File: src/rtl/triangle_pkg.sv
// triangle_pkg: state encoding and sample-range helper shared by the triangle generator and monitor.
package triangle_pkg;

    typedef enum logic [1:0] {
        TRI_ACQUIRE = 2'd0,
        TRI_UP      = 2'd1,
        TRI_DOWN    = 2'd2
    } tri_state_t;

    function automatic int unsigned tri_max(input int unsigned n);
        return (32'd1 << n) - 32'd1;
    endfunction

endpackage

File: src/rtl/triangle_period_meter.sv
// triangle_period_meter: counts accepted samples between repeated troughs and reports the trough-to-trough period.
module triangle_period_meter #(
    parameter int N = 8
) (
    input  logic         clk,
    input  logic         rst,
    input  logic         acc,
    input  logic         trough_ev,
    input  logic         clr,
    output logic [N+1:0] period,
    output logic         period_valid
);
    localparam logic [N+1:0] ONE = (N+2)'(1);

    logic [N+1:0] pcnt;
    logic         pcnt_run;

    always_ff @(posedge clk or negedge rst) begin
        if (!rst) begin
            pcnt         <= '0;
            pcnt_run     <= 1'b0;
            period       <= '0;
            period_valid <= 1'b0;
        end else begin
            period_valid <= 1'b0;
            if (clr) begin
                pcnt_run <= 1'b0;
            end else if (trough_ev) begin
                pcnt_run <= 1'b1;
                pcnt     <= '0;
                if (pcnt_run) begin
                    period       <= pcnt + ONE;
                    period_valid <= 1'b1;
                end
            end else if (acc && pcnt_run && pcnt != '1) begin
                pcnt <= pcnt + ONE;
            end
        end
    end

endmodule

File: src/rtl/triangle_monitor.sv
// triangle_monitor: checks a triangle sample stream, flags peaks, troughs and sequence errors.
// Define TRIANGLE_MONITOR_PERIOD_EN to add trough-to-trough period measurement.
module triangle_monitor
    import triangle_pkg::*;
#(
    parameter int N = 8
) (
    input  logic         clk,
    input  logic         rst,
    input  logic         ena,
    input  logic [N-1:0] in,
    output logic [1:0]   dir,
    output logic         locked,
    output logic         peak,
    output logic         trough,
    output logic         err,
    output logic         err_sticky,
    output logic [N+1:0] period,
    output logic         period_valid
);
    localparam logic [N-1:0] MAX = N'(tri_max(N));
    localparam logic [N-1:0] ONE = N'(1);

    tri_state_t   state;
    tri_state_t   nxt;
    logic [N-1:0] last;
    logic         have_last;
    logic         up_ok;
    logic         dn_ok;
    logic         pk_ok;
    logic         tr_ok;
    logic         peak_ev;
    logic         trough_ev;
    logic         bad;

    // Guards on MAX/0 keep the +1/-1 steps from wrapping around the range.
    always_comb begin
        up_ok     = last != MAX && in == last + ONE;
        dn_ok     = last != '0 && in == last - ONE;
        pk_ok     = last == MAX && in == MAX;
        tr_ok     = last == '0 && in == '0;
        peak_ev   = ena && state == TRI_UP && pk_ok;
        trough_ev = ena && state == TRI_DOWN && tr_ok;
        bad       = ena && ((state == TRI_UP && !(up_ok || pk_ok)) ||
                            (state == TRI_DOWN && !(dn_ok || tr_ok)));
        nxt       = state == TRI_ACQUIRE ?
                        (!have_last ? TRI_ACQUIRE : up_ok ? TRI_UP : dn_ok ? TRI_DOWN : TRI_ACQUIRE) :
                    bad ? TRI_ACQUIRE : peak_ev ? TRI_DOWN : trough_ev ? TRI_UP : state;
    end

    always_ff @(posedge clk or negedge rst) begin
        if (!rst) begin
            state      <= TRI_ACQUIRE;
            last       <= '0;
            have_last  <= 1'b0;
            peak       <= 1'b0;
            trough     <= 1'b0;
            err        <= 1'b0;
            err_sticky <= 1'b0;
        end else begin
            peak       <= peak_ev;
            trough     <= trough_ev;
            err        <= bad;
            err_sticky <= err_sticky | bad;
            if (ena) begin
                state     <= nxt;
                last      <= in;
                have_last <= 1'b1;
            end
        end
    end

    assign dir    = state;
    assign locked = state != TRI_ACQUIRE;

`ifdef TRIANGLE_MONITOR_PERIOD_EN
    logic acc;

    assign acc = ena && state != TRI_ACQUIRE && !bad;

    triangle_period_meter #(.N(N)) u_meter (
        .clk          (clk),
        .rst          (rst),
        .acc          (acc),
        .trough_ev    (trough_ev),
        .clr          (bad),
        .period       (period),
        .period_valid (period_valid)
    );
`else
    assign period       = '0;
    assign period_valid = 1'b0;
`endif

endmodule
File: config.mk
export PLATFORM = ihp-sg13g2
export DESIGN_NAME = triangle_monitor
export DESIGN_NICKNAME = d
export VERILOG_FILES = /design/src/rtl/triangle_pkg.sv /design/src/rtl/triangle_period_meter.sv /design/src/rtl/triangle_monitor.sv
export SDC_FILE = /design/constraint.sdc
export NUM_CORES = 1
export LEC_CHECK = 0
export ABC_CLOCK_PERIOD_IN_PS = 2100
export BUFFER_PORTS_ARGS = -buffer_cell sg13g2_buf_4
export CAP_MARGIN = 30
export CORE_MARGIN = 20
export CORE_UTILIZATION = 50
export DETAILED_ROUTE_END_ITERATION = 10
export PLACE_DENSITY = 0.74
export SETUP_SLACK_MARGIN = 0.5
export SLEW_MARGIN = 20
export SYNTH_ARGS = -nofsm -noshare
export SYNTH_HDL_FRONTEND = slang
export SYNTH_SLANG_ARGS = --single-unit
File: constraint.sdc
create_clock -name clk -period 2.1 [get_ports clk]
set_clock_uncertainty 0.05 [all_clocks]
set_input_delay 0.21 -clock clk [delete_from_list [all_inputs] [get_ports clk]]
set_output_delay 0.21 -clock clk [all_outputs]
set_load 0.03 [all_outputs]
# After elaboration in Yosys (flattened, before gate mapping)
# Index checks and enable logic that the tools add are counted.
[word_totals]
reg_bits = 15
elab_cells = 47
[op_classes]
add_sub_neg = 2
n_eq_ne = 7
muxes = 7
bitwise_logic = 1
n_reduce_logical = 23
[op_table]
columns = ["operator", "n"]
rows = [
  ["equality test 8 bit", 2],
  ["equality test 8 bit (second input constant)", 2],
  ["logical NOT 8 bit", 2],
  ["2-to-1 mux 2 bit", 7],
  ["logical AND 1 bit", 11],
  ["adder 8 x 1 -> 8 bit (second input constant)", 1],
  ["inequality test 8 bit (second input constant)", 1],
  ["nonzero test 8 bit", 1],
  ["subtractor 8 x 1 -> 8 bit (second input constant)", 1],
  ["nonzero test 4 bit", 1],
  ["logical OR 1 bit", 3],
  ["equality test 2 x 1 -> 1 bit (second input constant)", 1],
  ["equality test 2 bit (second input constant)", 1],
  ["logical NOT 1 bit", 2],
  ["logical NOT 2 bit", 1],
  ["AND reduction 2 bit", 1],
  ["nonzero test 2 bit", 1],
  ["bitwise OR 1 bit", 1],
]

# Logic depth before layout (Yosys ltp)
# Gate-level depths: netlist of the first run.
[depth]
depth_word = 10
ltp_mapped = 8
depth_no_buf = 7

# Least setup slack after synthesis of the first run
# OpenSTA, ideal clock, no wires.
[synth_path]
path_type = "register to register"
from = "register last[1]"
to = "register state[0], in the netlist dir[0]"
setup_time_ns = 0.138
t_arrival_ns = 1.167
t_required_ns = 1.912
path_slack_ns = 0.745
path_stages_with_launch = 9
n_path_buf = 1
cell_sequence = "dfrbpq_1 > nand3_1 > buf_4 > nor3_2 > xnor2_1 > or4_1 > o21ai_1 > nand3_1 > a221oi_1"
[synth_via]
elab_chain_cells = 10
[synth_lines]
columns = ["element", "line_no", "source"]
rows = [
  ["start, declared", "triangle_monitor.sv:26", "logic [N-1:0] last;"],
  ["start signal, assigned", "triangle_monitor.sv:67", "last <= in;"],
  ["adder 8 x 1 -> 8 bit or subtractor 8 x 1 -> 8 bit (tied branches)", "triangle_monitor.sv:38, triangle_monitor.sv:39", ""],
  ["equality test 8 bit, on equally long branches", "triangle_monitor.sv:38, triangle_monitor.sv:39", ""],
  ["logical AND 1 bit, on equally long branches", "triangle_monitor.sv:38, triangle_monitor.sv:39", ""],
  ["logical OR 1 bit, on equally long branches", "triangle_monitor.sv:44, triangle_monitor.sv:45", ""],
  ["logical NOT 1 bit, on equally long branches", "triangle_monitor.sv:44, triangle_monitor.sv:45", ""],
  ["logical AND 1 bit, on equally long branches", "triangle_monitor.sv:44, triangle_monitor.sv:45", ""],
  ["logical OR 1 bit", "triangle_monitor.sv:44", "bad = ena && ((state == TRI_UP && !(up_ok || pk_ok)) ||"],
  ["logical AND 1 bit", "triangle_monitor.sv:44", ""],
  ["nonzero test 4 bit (no source line) or 2-to-1 mux 2 bit (tied branches)", "n/a", ""],
  ["AND reduction 2 bit (no source line) or 2-to-1 mux 2 bit (tied branches)", "n/a", ""],
  ["end signal, assigned", "triangle_monitor.sv:66", "state <= nxt;"],
  ["end, declared", "triangle_monitor.sv:24", "tri_state_t state;"],
]
# Several ways; a longest one is shown, not always the timed one.
# A chain may end at the register's enable or synchronous reset.

# Final worst setup path of the first run
[layout_path]
from = "register last[2]"
to = "register state[1], in the netlist dir[1]"
# The elaborated chain is that of the path after synthesis.

==> flow_metrics.env, run 1 <==
export IMPL_run_status="finished clean"
export IMPL_final_antenna_net_count=0
export IMPL_floorplan_initialDensity=0.5359
export IMPL_grt_overflow_total=0
export IMPL_metal4RoutedLength_microns=126
export IMPL_final_hold_viol_count=0
export IMPL_dr_wl_metal3_microns=2004
export IMPL_placeableCoreArea_sq_um=3890
export IMPL_cts_num_sinks=15
export IMPL_avgSynthCellArea_sq_um=14.28
export IMPL_worst_slew_pin_slew_ns=0.2445
export IMPL_maxClockFrequency_ghz=0.6684
export IMPL_maxSlewViolCount=0
export IMPL_count_of_state_elements_after_synthesis=15
export IMPL_max_slew_headroom=0.9025
export IMPL_rsz_0062_raised_after_global_routing="yes"
export IMPL_first_global_vias=1103
export IMPL_final_period_utilization=0.7124
export IMPL_timing_critical_path_arrival_ns=1.49
export IMPL_clk_root_buf="sg13g2_buf_2"
export IMPL_initial_antenna_violation_count=0
export IMPL_dp_hpwl_microns=3180
export IMPL_synth_seq_area_share=0.3525
export IMPL_die_w_microns=104.6
export IMPL_drc_errors=0
export IMPL_highest_signal_layer="Metal4"
export IMPL_tapcell_inserted=0
export IMPL_ys_top_cells_by_area="sg13g2_dfrbpq_1, sg13g2_nor2_1, sg13g2_mux2_1, sg13g2_buf_1, sg13g2_a221oi_1"
export IMPL_die_h_microns=104.6
export IMPL_num_io_pins=29
export IMPL_cts_made_buffers=5
export IMPL_grt_max_degree=9
export IMPL_power_per_cell_area_nw_per_um2=351.7
export IMPL_fin_total_pwr_mw=0.8741
export IMPL_post_route_min_period_ns=1.496
export IMPL_worstSkewPairLatency_ns=0.19
export IMPL_placement_io_buffers=17
export IMPL_synth_top_area_frac=0.3525
export IMPL_fill_cells=206
export IMPL_detail_route_wirelength_microns=4195
export IMPL_timing_worst_setup_path_type="flop to flop"
export IMPL_cts_tree="built"
export IMPL_post_synth_num_cell_types=28
export IMPL_synth_largest_area_cell="sg13g2_dfrbpq_1"
export IMPL_antennaDiodeCount=0
export IMPL_leakage_nw=100.7
export IMPL_first_pass_iters=4
export IMPL_area_delta_synth_final_pct=19.23
export IMPL_number_of_rows_created_at_floorplan=16
export IMPL_final_layout_size_suffix_gt1_frac=0.1978
export IMPL_r2r_setup_slack_ns=0.60
export IMPL_syn_cell_area_sq_um=2085
export IMPL_ctsHoldBuffers=0
export IMPL_gpl_final_weighted_congestion=0.5740
export IMPL_max_vdd_ir_drop_mv=2.686
export IMPL_vias=1108
export IMPL_viasPerCell=6.088
export IMPL_setup_total_negative_slack_ns=0
export IMPL_min_delay_path_class="primary input to flop"
export IMPL_start_kind="flop"
export IMPL_cp_max_fo=5
export IMPL_grt_use_total=0.05694
export IMPL_cell_count_after_synthesis=146
export IMPL_routedLengthmetal2_microns=2064
export IMPL_htreeDepth=2
export IMPL_ys_warnings_count=1
export IMPL_routedWlPerCell_microns=23.05
export IMPL_final_setup_violating_endpoints=0
export IMPL_drv_max_cap_violation_count=0
export IMPL_layout_nets=194
export IMPL_cts_buffer_depth=2
export IMPL_grt_pass1_wl_microns=6703
export IMPL_first_iter_violations=67
export IMPL_clk_pin_slew_ns=0.05
export IMPL_die_area_sq_um=10930
export IMPL_drv_fanout=0
export IMPL_timing_critical_path_to_type="flop"
export IMPL_critical_path_required_ns=2.09
==> cell families after synthesis <==
group | count (synthesis) | synth area share
compound gates | 17 | 0.09138
xor+xnor | 9 | 0.06266
buf+inv | 24 | 0.08790
flops | 15 | 0.3525
mux | 8 | 0.07137
other cells | 1 | 0.003481
simple gates | 72 | 0.3307
==> through the flow <==
stage / util / hold slack (ns) / area (sq um) / std cells / worst slack (ns)
final: 0.6390 / 0.1694 / 2486 / 182 / 0.6040
after global routing: 0.6390 / 0.1499 / 2486 / 182 / 0.4691
after CTS: 0.6105 / 0.1622 / 2375 / 170 / 0.5578
after detailed placement: 0.5938 / 0.2288 / 2310 / 163 / 0.4582
after global placement: 0.5938 / 0.2276 / 2310 / 163 / 0.4947
after floorplan: - / 0.2336 / 2157 / 156 / 0.7449
==> worst max-delay path: stages, from the launching register on <==
cell and delay [ns]:
sg13g2_dfrbpq_2 0.21, sg13g2_buf_1 0.09, sg13g2_nor3_2 0.17, sg13g2_nand2_1 0.11, sg13g2_nor4_1 0.22, sg13g2_nand3b_1 0.13
sg13g2_a21o_1 0.11, sg13g2_nand3_1 0.09, sg13g2_a221oi_1 0.16
==> registers in the layout (all words and copies together) (netlist names) <==
name / flops
last: 8
peak: 1
err_sticky: 1
trough: 1
have_last: 1
dir: 2
err: 1
==> metal layers <==
metal / global-route usage / up-vias
Metal1: - / 576
Metal2: 0.1323 / 502
Metal3: 0.09946 / 30
Metal4: 0 / 0
Metal5: 0 / -
==> Yosys cell counts (all sizes together) <==
| cell | instances |
|---|---|
| nand3 | 8 |
| nand3b | 3 |
| nand2b | 3 |
| mux2 | 8 |
| nand4 | 3 |
| nor3 | 9 |
| nor4 | 5 |
| a21oi | 4 |
| inv | 7 |
| xnor2 | 4 |
| or2 | 1 |
| and3 | 3 |
| nand2 | 7 |
| a21o | 1 |
| xor2 | 5 |
| o21ai | 6 |
| or4 | 2 |
| tielo | 1 |
| buf | 17 |
| a221oi | 6 |
| dfrbpq | 15 |
| nor2 | 16 |
| and4 | 3 |
| nor2b | 5 |
| and2 | 4 |
==> worst paths after layout <==
check,from,endpoint,cells after the start
max in group asynchronous,rst,last[3]$_DFFE_PN0P_,2
min in group asynchronous,rst,have_last$_DFFE_PN0P_,1
min reg2reg,err_sticky$_DFF_PN0_,err_sticky$_DFF_PN0_,1
min,in[1],last[1]$_DFFE_PN0P_,2
max reg2reg,last[2]$_DFFE_PN0P_,dir[1]$_DFFE_PN0P_,8
max,last[2]$_DFFE_PN0P_,dir[1]$_DFFE_PN0P_,8
==> layout by cell type (no fill, tap or decap), drive strengths merged <==
| cell type | n |
|---|---|
| o21ai | 6 |
| nand3b | 3 |
| and3 | 3 |
| tielo | 11 |
| and4 | 3 |
| inv | 8 |
| mux2 | 8 |
| dfrbpq | 15 |
| and2 | 4 |
| or4 | 2 |
| a21oi | 4 |
| nor2 | 16 |
| xnor2 | 4 |
| a21o | 1 |
| nand4 | 3 |
| or2 | 1 |
| nor2b | 5 |
| nand2b | 3 |
| a221oi | 6 |
| nand2 | 7 |
| buf | 42 |
| nand3 | 8 |
| nor3 | 9 |
| nor4 | 5 |
| xor2 | 5 |
==> what timing repair did <==
action                                  in CTS  in global routing
endpoints found under the setup margin       2                  3
setup buffers                                1                 12
hold endpoints to repair                     0                  0
resized for setup                            0                  8
pin swaps                                    1                 10
==> power by group <==
group          internal (mW)  switching, mW  total [mW]
Combinational          0.132          0.167       0.300
Clock                 0.0485         0.0667       0.115
Sequential             0.433         0.0265       0.459
==> final cells by class <==
type | instances | area, sq um | share of cell area
Inverter | 7 | 39.92 | 0.01606
Clock inverter | 1 | 5.443 | 0.002190
Multi-Input combinational cell | 106 | 1170 | 0.4708
Sequential cell | 15 | 742.1 | 0.2985
Timing Repair Buffer | 37 | 402.8 | 0.1620
Tie cell | 11 | 79.83 | 0.03212
Clock buffer | 5 | 45.36 | 0.01825
Note: power is estimated with default switching activity, not from simulation.
==> run 2: changes to the inputs <==
Settings changed: ABC_CLOCK_PERIOD_IN_PS 2100 to 1400.
Clock period 2.1 ns to 1.4 ns, I/O delays scaled along.
==> flow_metrics.env, run 2 (synthesis results as in run 1) <==
export IMPL_dr_wl_metal3_microns=2056
export IMPL_cell_internal_pwr_mw=0.9702
export IMPL_floorplan_initialDensity=0.5359
export IMPL_seq_pwr_share=0.500
export IMPL_layout_cells_most_common_list="sg13g2_buf_1, sg13g2_buf_4, sg13g2_nor2_1"
export IMPL_pre_cts_ws_ns=-0.1015
export IMPL_worstSkewPairLatency_ns=0.19
export IMPL_cts_num_sinks=15
export IMPL_placeableCoreArea_sq_um=3890
export IMPL_htreeDepth=2
export IMPL_worst_slew_pin_slew_ns=0.2260
export IMPL_max_flop_register="last"
export IMPL_timing_critical_path_to_type="flop"
export IMPL_first_pass_iters=4
export IMPL_final_antenna_net_count=0
export IMPL_start_kind="flop"
export IMPL_num_io_pins=29
export IMPL_die_area_sq_um=10930
export IMPL_comb_power_share=0.361
export IMPL_cp_max_fo=4
export IMPL_leading_cell_type_in_the_layout_fill_and_taps_excluded="sg13g2_buf_1"
export IMPL_dpl_cell_area_sq_um=2460
export IMPL_final_period_utilization=1.077
export IMPL_gpl_final_weighted_congestion=0.5634
export IMPL_largest_register_ff_count=8
export IMPL_drv_max_cap_violation_count=0
export IMPL_layout_nets=212
export IMPL_maxSlewViolCount=0
export IMPL_rsz_0062_raised_after_global_routing="yes"
export IMPL_drv_fanout=0
export IMPL_die_w_microns=104.6
export IMPL_maxClockFrequency_ghz=0.6631
export IMPL_clk_root_buf="sg13g2_buf_2"
export IMPL_timing_worst_setup_path_type="flop to flop"
export IMPL_routedLengthmetal2_microns=2286
export IMPL_grt_max_degree=9
export IMPL_layout_cell_area_non_filler_sq_um=2667
export IMPL_cts_tree="built"
export IMPL_ff_latch_area_sq_um=745.7
export IMPL_vias=1227
export IMPL_routedWlPerCell_microns=23.40
export IMPL_max_vdd_ir_drop_mv=3.600
export IMPL_switchingPower_mw=0.4279
export IMPL_final_layout_size_suffix_gt1_frac=0.2178
export IMPL_power_per_cell_area_nw_per_um2=524.2
export IMPL_dp_hpwl_microns=3511
export IMPL_multi_input_area_sq_um=1192
export IMPL_first_global_vias=1199
export IMPL_drc_errors=0
export IMPL_area_delta_synth_final_pct=27.94
export IMPL_grt_overflow_total=0
export IMPL_cts_buffer_depth=2
export IMPL_final_setup_worst_slack_ns=-0.1080
export IMPL_clk_pin_slew_ns=0.06
export IMPL_post_route_min_period_ns=1.508
export IMPL_grt_pass1_wl_microns=7358
export IMPL_run_status="finished with violations"
export IMPL_clock_power_frac=0.139
export IMPL_viasPerCell=6.074
export IMPL_die_h_microns=104.6
export IMPL_final_setup_violating_endpoints=4
export IMPL_fill_cells=190
export IMPL_first_iter_violations=153
export IMPL_tapcell_inserted=0
export IMPL_layout_cells_non_filler=202
export IMPL_fin_total_pwr_mw=1.398
export IMPL_min_delay_path_class="primary input to async pin"
export IMPL_final_hold_viol_count=0
export IMPL_violated_checks="setup timing"
export IMPL_cts_made_buffers=5
export IMPL_max_slew_headroom=0.9099
export IMPL_detail_route_wirelength_microns=4727
export IMPL_timing_critical_path_arrival_ns=1.51
export IMPL_dpl_cell_count=180
export IMPL_grt_use_total=0.06381
export IMPL_switching_fraction_of_total_power=0.3060
export IMPL_placement_io_buffers=17
export IMPL_leakage_nw=92.80
export IMPL_number_of_rows_created_at_floorplan=16
export IMPL_ctsHoldBuffers=0
export IMPL_antennaDiodeCount=0
export IMPL_critical_path_required_ns=1.41
export IMPL_metal4RoutedLength_microns=383
export IMPL_initial_antenna_violation_count=0
[run 2: cell types whose count changed in the layout (fill, tap and decap cells not counted), sizes merged]
cell / change
buf: +20
[run 2: per-stage QoR]
step,utilization,setup TNS [ns],hold slack (ns)
after global placement,0.6325,-0.08203,0.2313
after floorplan,-,0,0.1856
after CTS,0.6716,-0.1911,0.07261
after global routing,0.6856,-0.8338,0.05423
after detailed placement,0.6325,-0.2296,0.2361
final,0.6856,-0.3535,0.07817
[run 2: layer usage]
layer   GRT usage  part of all wire  up-vias
Metal5          0                 0        -
Metal4   0.006364             0.081        0
Metal3    0.09478              0.43       76
Metal2     0.1645              0.48      535
Metal1          -                 -      616
[run 2: power groups by stage]
stage / sequential, mW / clock (mW) / combinational [mW]
5_1_grt: 0.703 / 0.225 / 0.545
2_1_floorplan: 0.725 / 0 / 0.257
4_1_cts: 0.692 / 0.200 / 0.468
3_5_place_dp: 0.699 / 0 / 0.444
3_3_place_gp: 0.694 / 0 / 0.436
6_report: 0.699 / 0.194 / 0.505
[run 2: path summary, 6_finish.rpt]
kind / cells past startpoint / endpoint / from / slack (ns)
setup reg to reg: 9 / dir[1]$_DFFE_PN0P_ / last[1]$_DFFE_PN0P_ / -0.11
hold / removal: 1 / dir[1]$_DFFE_PN0P_ / rst / 0.08
min in group clk: 3 / dir[0]$_DFFE_PN0P_ / ena / 0.09
hold reg to reg: 1 / err_sticky$_DFF_PN0_ / err_sticky$_DFF_PN0_ / 0.24
setup / recovery: 9 / dir[1]$_DFFE_PN0P_ / last[1]$_DFFE_PN0P_ / -0.11
max in group asynchronous: 2 / peak$_DFF_PN0_ / rst / 0.95
[run 2: cell type report]
cell class,count,area share
sequential,15,0.2796
multi-input combinational,106,0.4469
timing repair buffer,55,0.2048
clock buffer,7,0.02245
clock inverter,1,0.002041
tie,11,0.02993
inverter,7,0.01429
[run 2: what timing repair did]
action / CTS / global route
gates resized for setup: 6 / 6
setup buffers: 8 / 6
setup endpoints to repair: 7 / 7
pin swaps: 8 / 9
[run 2: critical path, stage by stage, from the launching register on]
cell             delay (ns)
sg13g2_dfrbpq_2        0.21
sg13g2_nand3_1         0.11
sg13g2_buf_2           0.12
sg13g2_nor3_2          0.11
sg13g2_xnor2_1         0.09
sg13g2_or4_1           0.19
sg13g2_o21ai_1         0.16
sg13g2_buf_1           0.11
sg13g2_nand3_1         0.08
sg13g2_a221oi_1        0.13
==> run 3: changes to the inputs <==
Settings changed: CELL_PAD_IN_SITES_DETAIL_PLACEMENT set to 1, CELL_PAD_IN_SITES_GLOBAL_PLACEMENT set to 2, CORE_UTILIZATION 50 to 34, PLACE_DENSITY 0.74 to unset, PLACE_DENSITY_LB_ADDON set to 0.1.
==> flow_metrics.env, run 3 (synthesis results as in run 1) <==
export IMPL_run_status="finished with violations"
export IMPL_violated_checks="setup timing"
export IMPL_dpl_cell_count=183
export IMPL_largest_register_ff_count=8
export IMPL_final_antenna_net_count=0
export IMPL_min_delay_path_class="primary input to async pin"
export IMPL_grt_overflow_total=0
export IMPL_max_vdd_ir_drop_mv=4.944
export IMPL_timing_critical_path_arrival_ns=1.48
export IMPL_layout_cell_area_non_filler_sq_um=2693
export IMPL_fin_total_pwr_mw=1.418
export IMPL_drc_errors=0
export IMPL_metal4RoutedLength_microns=44
export IMPL_first_pass_iters=4
export IMPL_crit_buf_inv=1
export IMPL_placement_io_buffers=17
export IMPL_leakage_nw=191.3
export IMPL_maxSlewViolCount=0
export IMPL_first_global_vias=1156
export IMPL_max_slew_headroom=0.8992
export IMPL_final_core_utilization=0.4580
export IMPL_tapcell_inserted=0
export IMPL_dpl_cell_area_sq_um=2482
export IMPL_routedLengthmetal2_microns=2809
export IMPL_critical_path_required_ns=1.39
export IMPL_critPathSlowestCell="sg13g2_nor3_2"
export IMPL_vias=1152
export IMPL_cts_tree="built"
export IMPL_crit_chain="buf_1 -> nor3_2 -> a21oi_2 -> xor2_1 -> nor3_2 -> a21o_1 -> nand3_1 -> a221oi_1"
export IMPL_max_stage_delay_ns=0.22
export IMPL_timing_critical_path_to_type="flop"
export IMPL_layout_cells_non_filler=199
export IMPL_fill_cells=440
export IMPL_layout_cells_most_common_list="sg13g2_buf_1, sg13g2_buf_4, sg13g2_nor2_1"
export IMPL_initial_antenna_violation_count=0
export IMPL_clk_pin_slew_ns=0.04
export IMPL_worstSkewPairLatency_ns=0.18
export IMPL_cts_num_sinks=15
export IMPL_worst_slew_pin_slew_ns=0.2527
export IMPL_first_iter_violations=79
export IMPL_final_hold_viol_count=0
export IMPL_placeableCoreArea_sq_um=5879
export IMPL_drv_fanout=0
export IMPL_final_setup_violating_endpoints=4
export IMPL_drv_max_cap_violation_count=0
export IMPL_rsz_0062_raised_after_global_routing="yes"
export IMPL_clk_root_buf="sg13g2_buf_4"
export IMPL_ctsHoldBuffers=0
export IMPL_detail_route_wirelength_microns=5005
export IMPL_critPathMostFrequentCell="sg13g2_nor3_2"
export IMPL_max_flop_register="last"
export IMPL_cts_made_buffers=5
export IMPL_die_w_microns=118.3
export IMPL_die_area_sq_um=14000
export IMPL_timing_worst_setup_path_type="flop to flop"
export IMPL_cts_buffer_depth=2
export IMPL_viasPerCell=5.789
export IMPL_grt_pass1_wl_microns=7740
export IMPL_power_per_cell_area_nw_per_um2=526.7
export IMPL_grt_use_total=0.05044
export IMPL_post_route_min_period_ns=1.483
export IMPL_start_kind="flop"
export IMPL_dr_wl_metal3_microns=2152
export IMPL_floorplan_initialDensity=0.3546
export IMPL_final_layout_size_suffix_gt1_frac=0.2111
export IMPL_htreeDepth=2
export IMPL_pre_cts_ws_ns=-0.1549
export IMPL_layout_nets=211
export IMPL_cp_top_delay_family="simple AND/OR/NAND/NOR gates"
export IMPL_area_delta_synth_final_pct=29.16
export IMPL_final_setup_worst_slack_ns=-0.08309
export IMPL_number_of_rows_created_at_floorplan=20
export IMPL_cp_max_fo=5
export IMPL_leading_cell_type_in_the_layout_fill_and_taps_excluded="sg13g2_buf_1"
export IMPL_num_io_pins=29
export IMPL_antennaDiodeCount=0
export IMPL_die_h_microns=118.3
export IMPL_routedWlPerCell_microns=25.15
export IMPL_gpl_final_weighted_congestion=0.5179
export IMPL_maxClockFrequency_ghz=0.6743
export IMPL_dp_hpwl_microns=4108
export IMPL_final_period_utilization=1.059
export IMPL_grt_max_degree=9
[run 3: metrics by stage]
stage | hold slack [ns] | TNS [ns]
floorplan | 0.1856 | 0
global placement | 0.2452 | -0.3019
detailed placement | 0.2280 | -0.4533
CTS | 0.09797 | -0.2304
global route | 0.08943 | -0.6566
finish | 0.09663 | -0.2515
[run 3: path summary, 6_finish.rpt]
kind	end	startpoint	slack, ns	depth (start not counted)
hold reg to reg	err_sticky$_DFF_PN0_	err_sticky$_DFF_PN0_	0.23	1
max in group asynchronous	last[3]$_DFFE_PN0P_	rst	0.95	2
setup reg to reg	dir[0]$_DFFE_PN0P_	last[2]$_DFFE_PN0P_	-0.08	8
hold / removal	dir[1]$_DFFE_PN0P_	rst	0.1	1
setup / recovery	dir[0]$_DFFE_PN0P_	last[2]$_DFFE_PN0P_	-0.08	8
min in group clk	last[7]$_DFFE_PN0P_	in[7]	0.10	3
[run 3: layout make-up]
class	count	area (sq um)	share of cell area
Multi-Input combinational cell	106	1203	0.4468
Sequential cell	15	742.1	0.2756
Timing Repair Buffer	54	549.8	0.2042
Tie cell	11	79.83	0.02965
Clock buffer	5	72.58	0.02695
Inverter	7	39.92	0.01482
Clock inverter	1	5.443	0.002022
[run 3: per-layer routing]
| layer | part of all wire | vias to the layer above | track usage |
|---|---|---|---|
| Metal5 | 0 | - | 0 |
| Metal4 | 0.0088 | 0 | 0 |
| Metal3 | 0.43 | 8 | 0.07602 |
| Metal2 | 0.56 | 528 | 0.1332 |
| Metal1 | - | 616 | - |
[run 3: what timing repair did]
| item | 4_1_cts | 5_1_grt |
|---|---|---|
| pin swaps | 14 | 10 |
| endpoints found under the setup margin | 7 | 7 |
| setup buffers | 6 | 4 |
| gates resized for setup | 8 | 3 |
[run 3: power breakdown]
part           switching [mW]  total [mW]  internal [mW]
sequential             0.0373       0.688          0.651
clock                   0.106       0.239          0.133
combinational           0.270       0.491          0.221
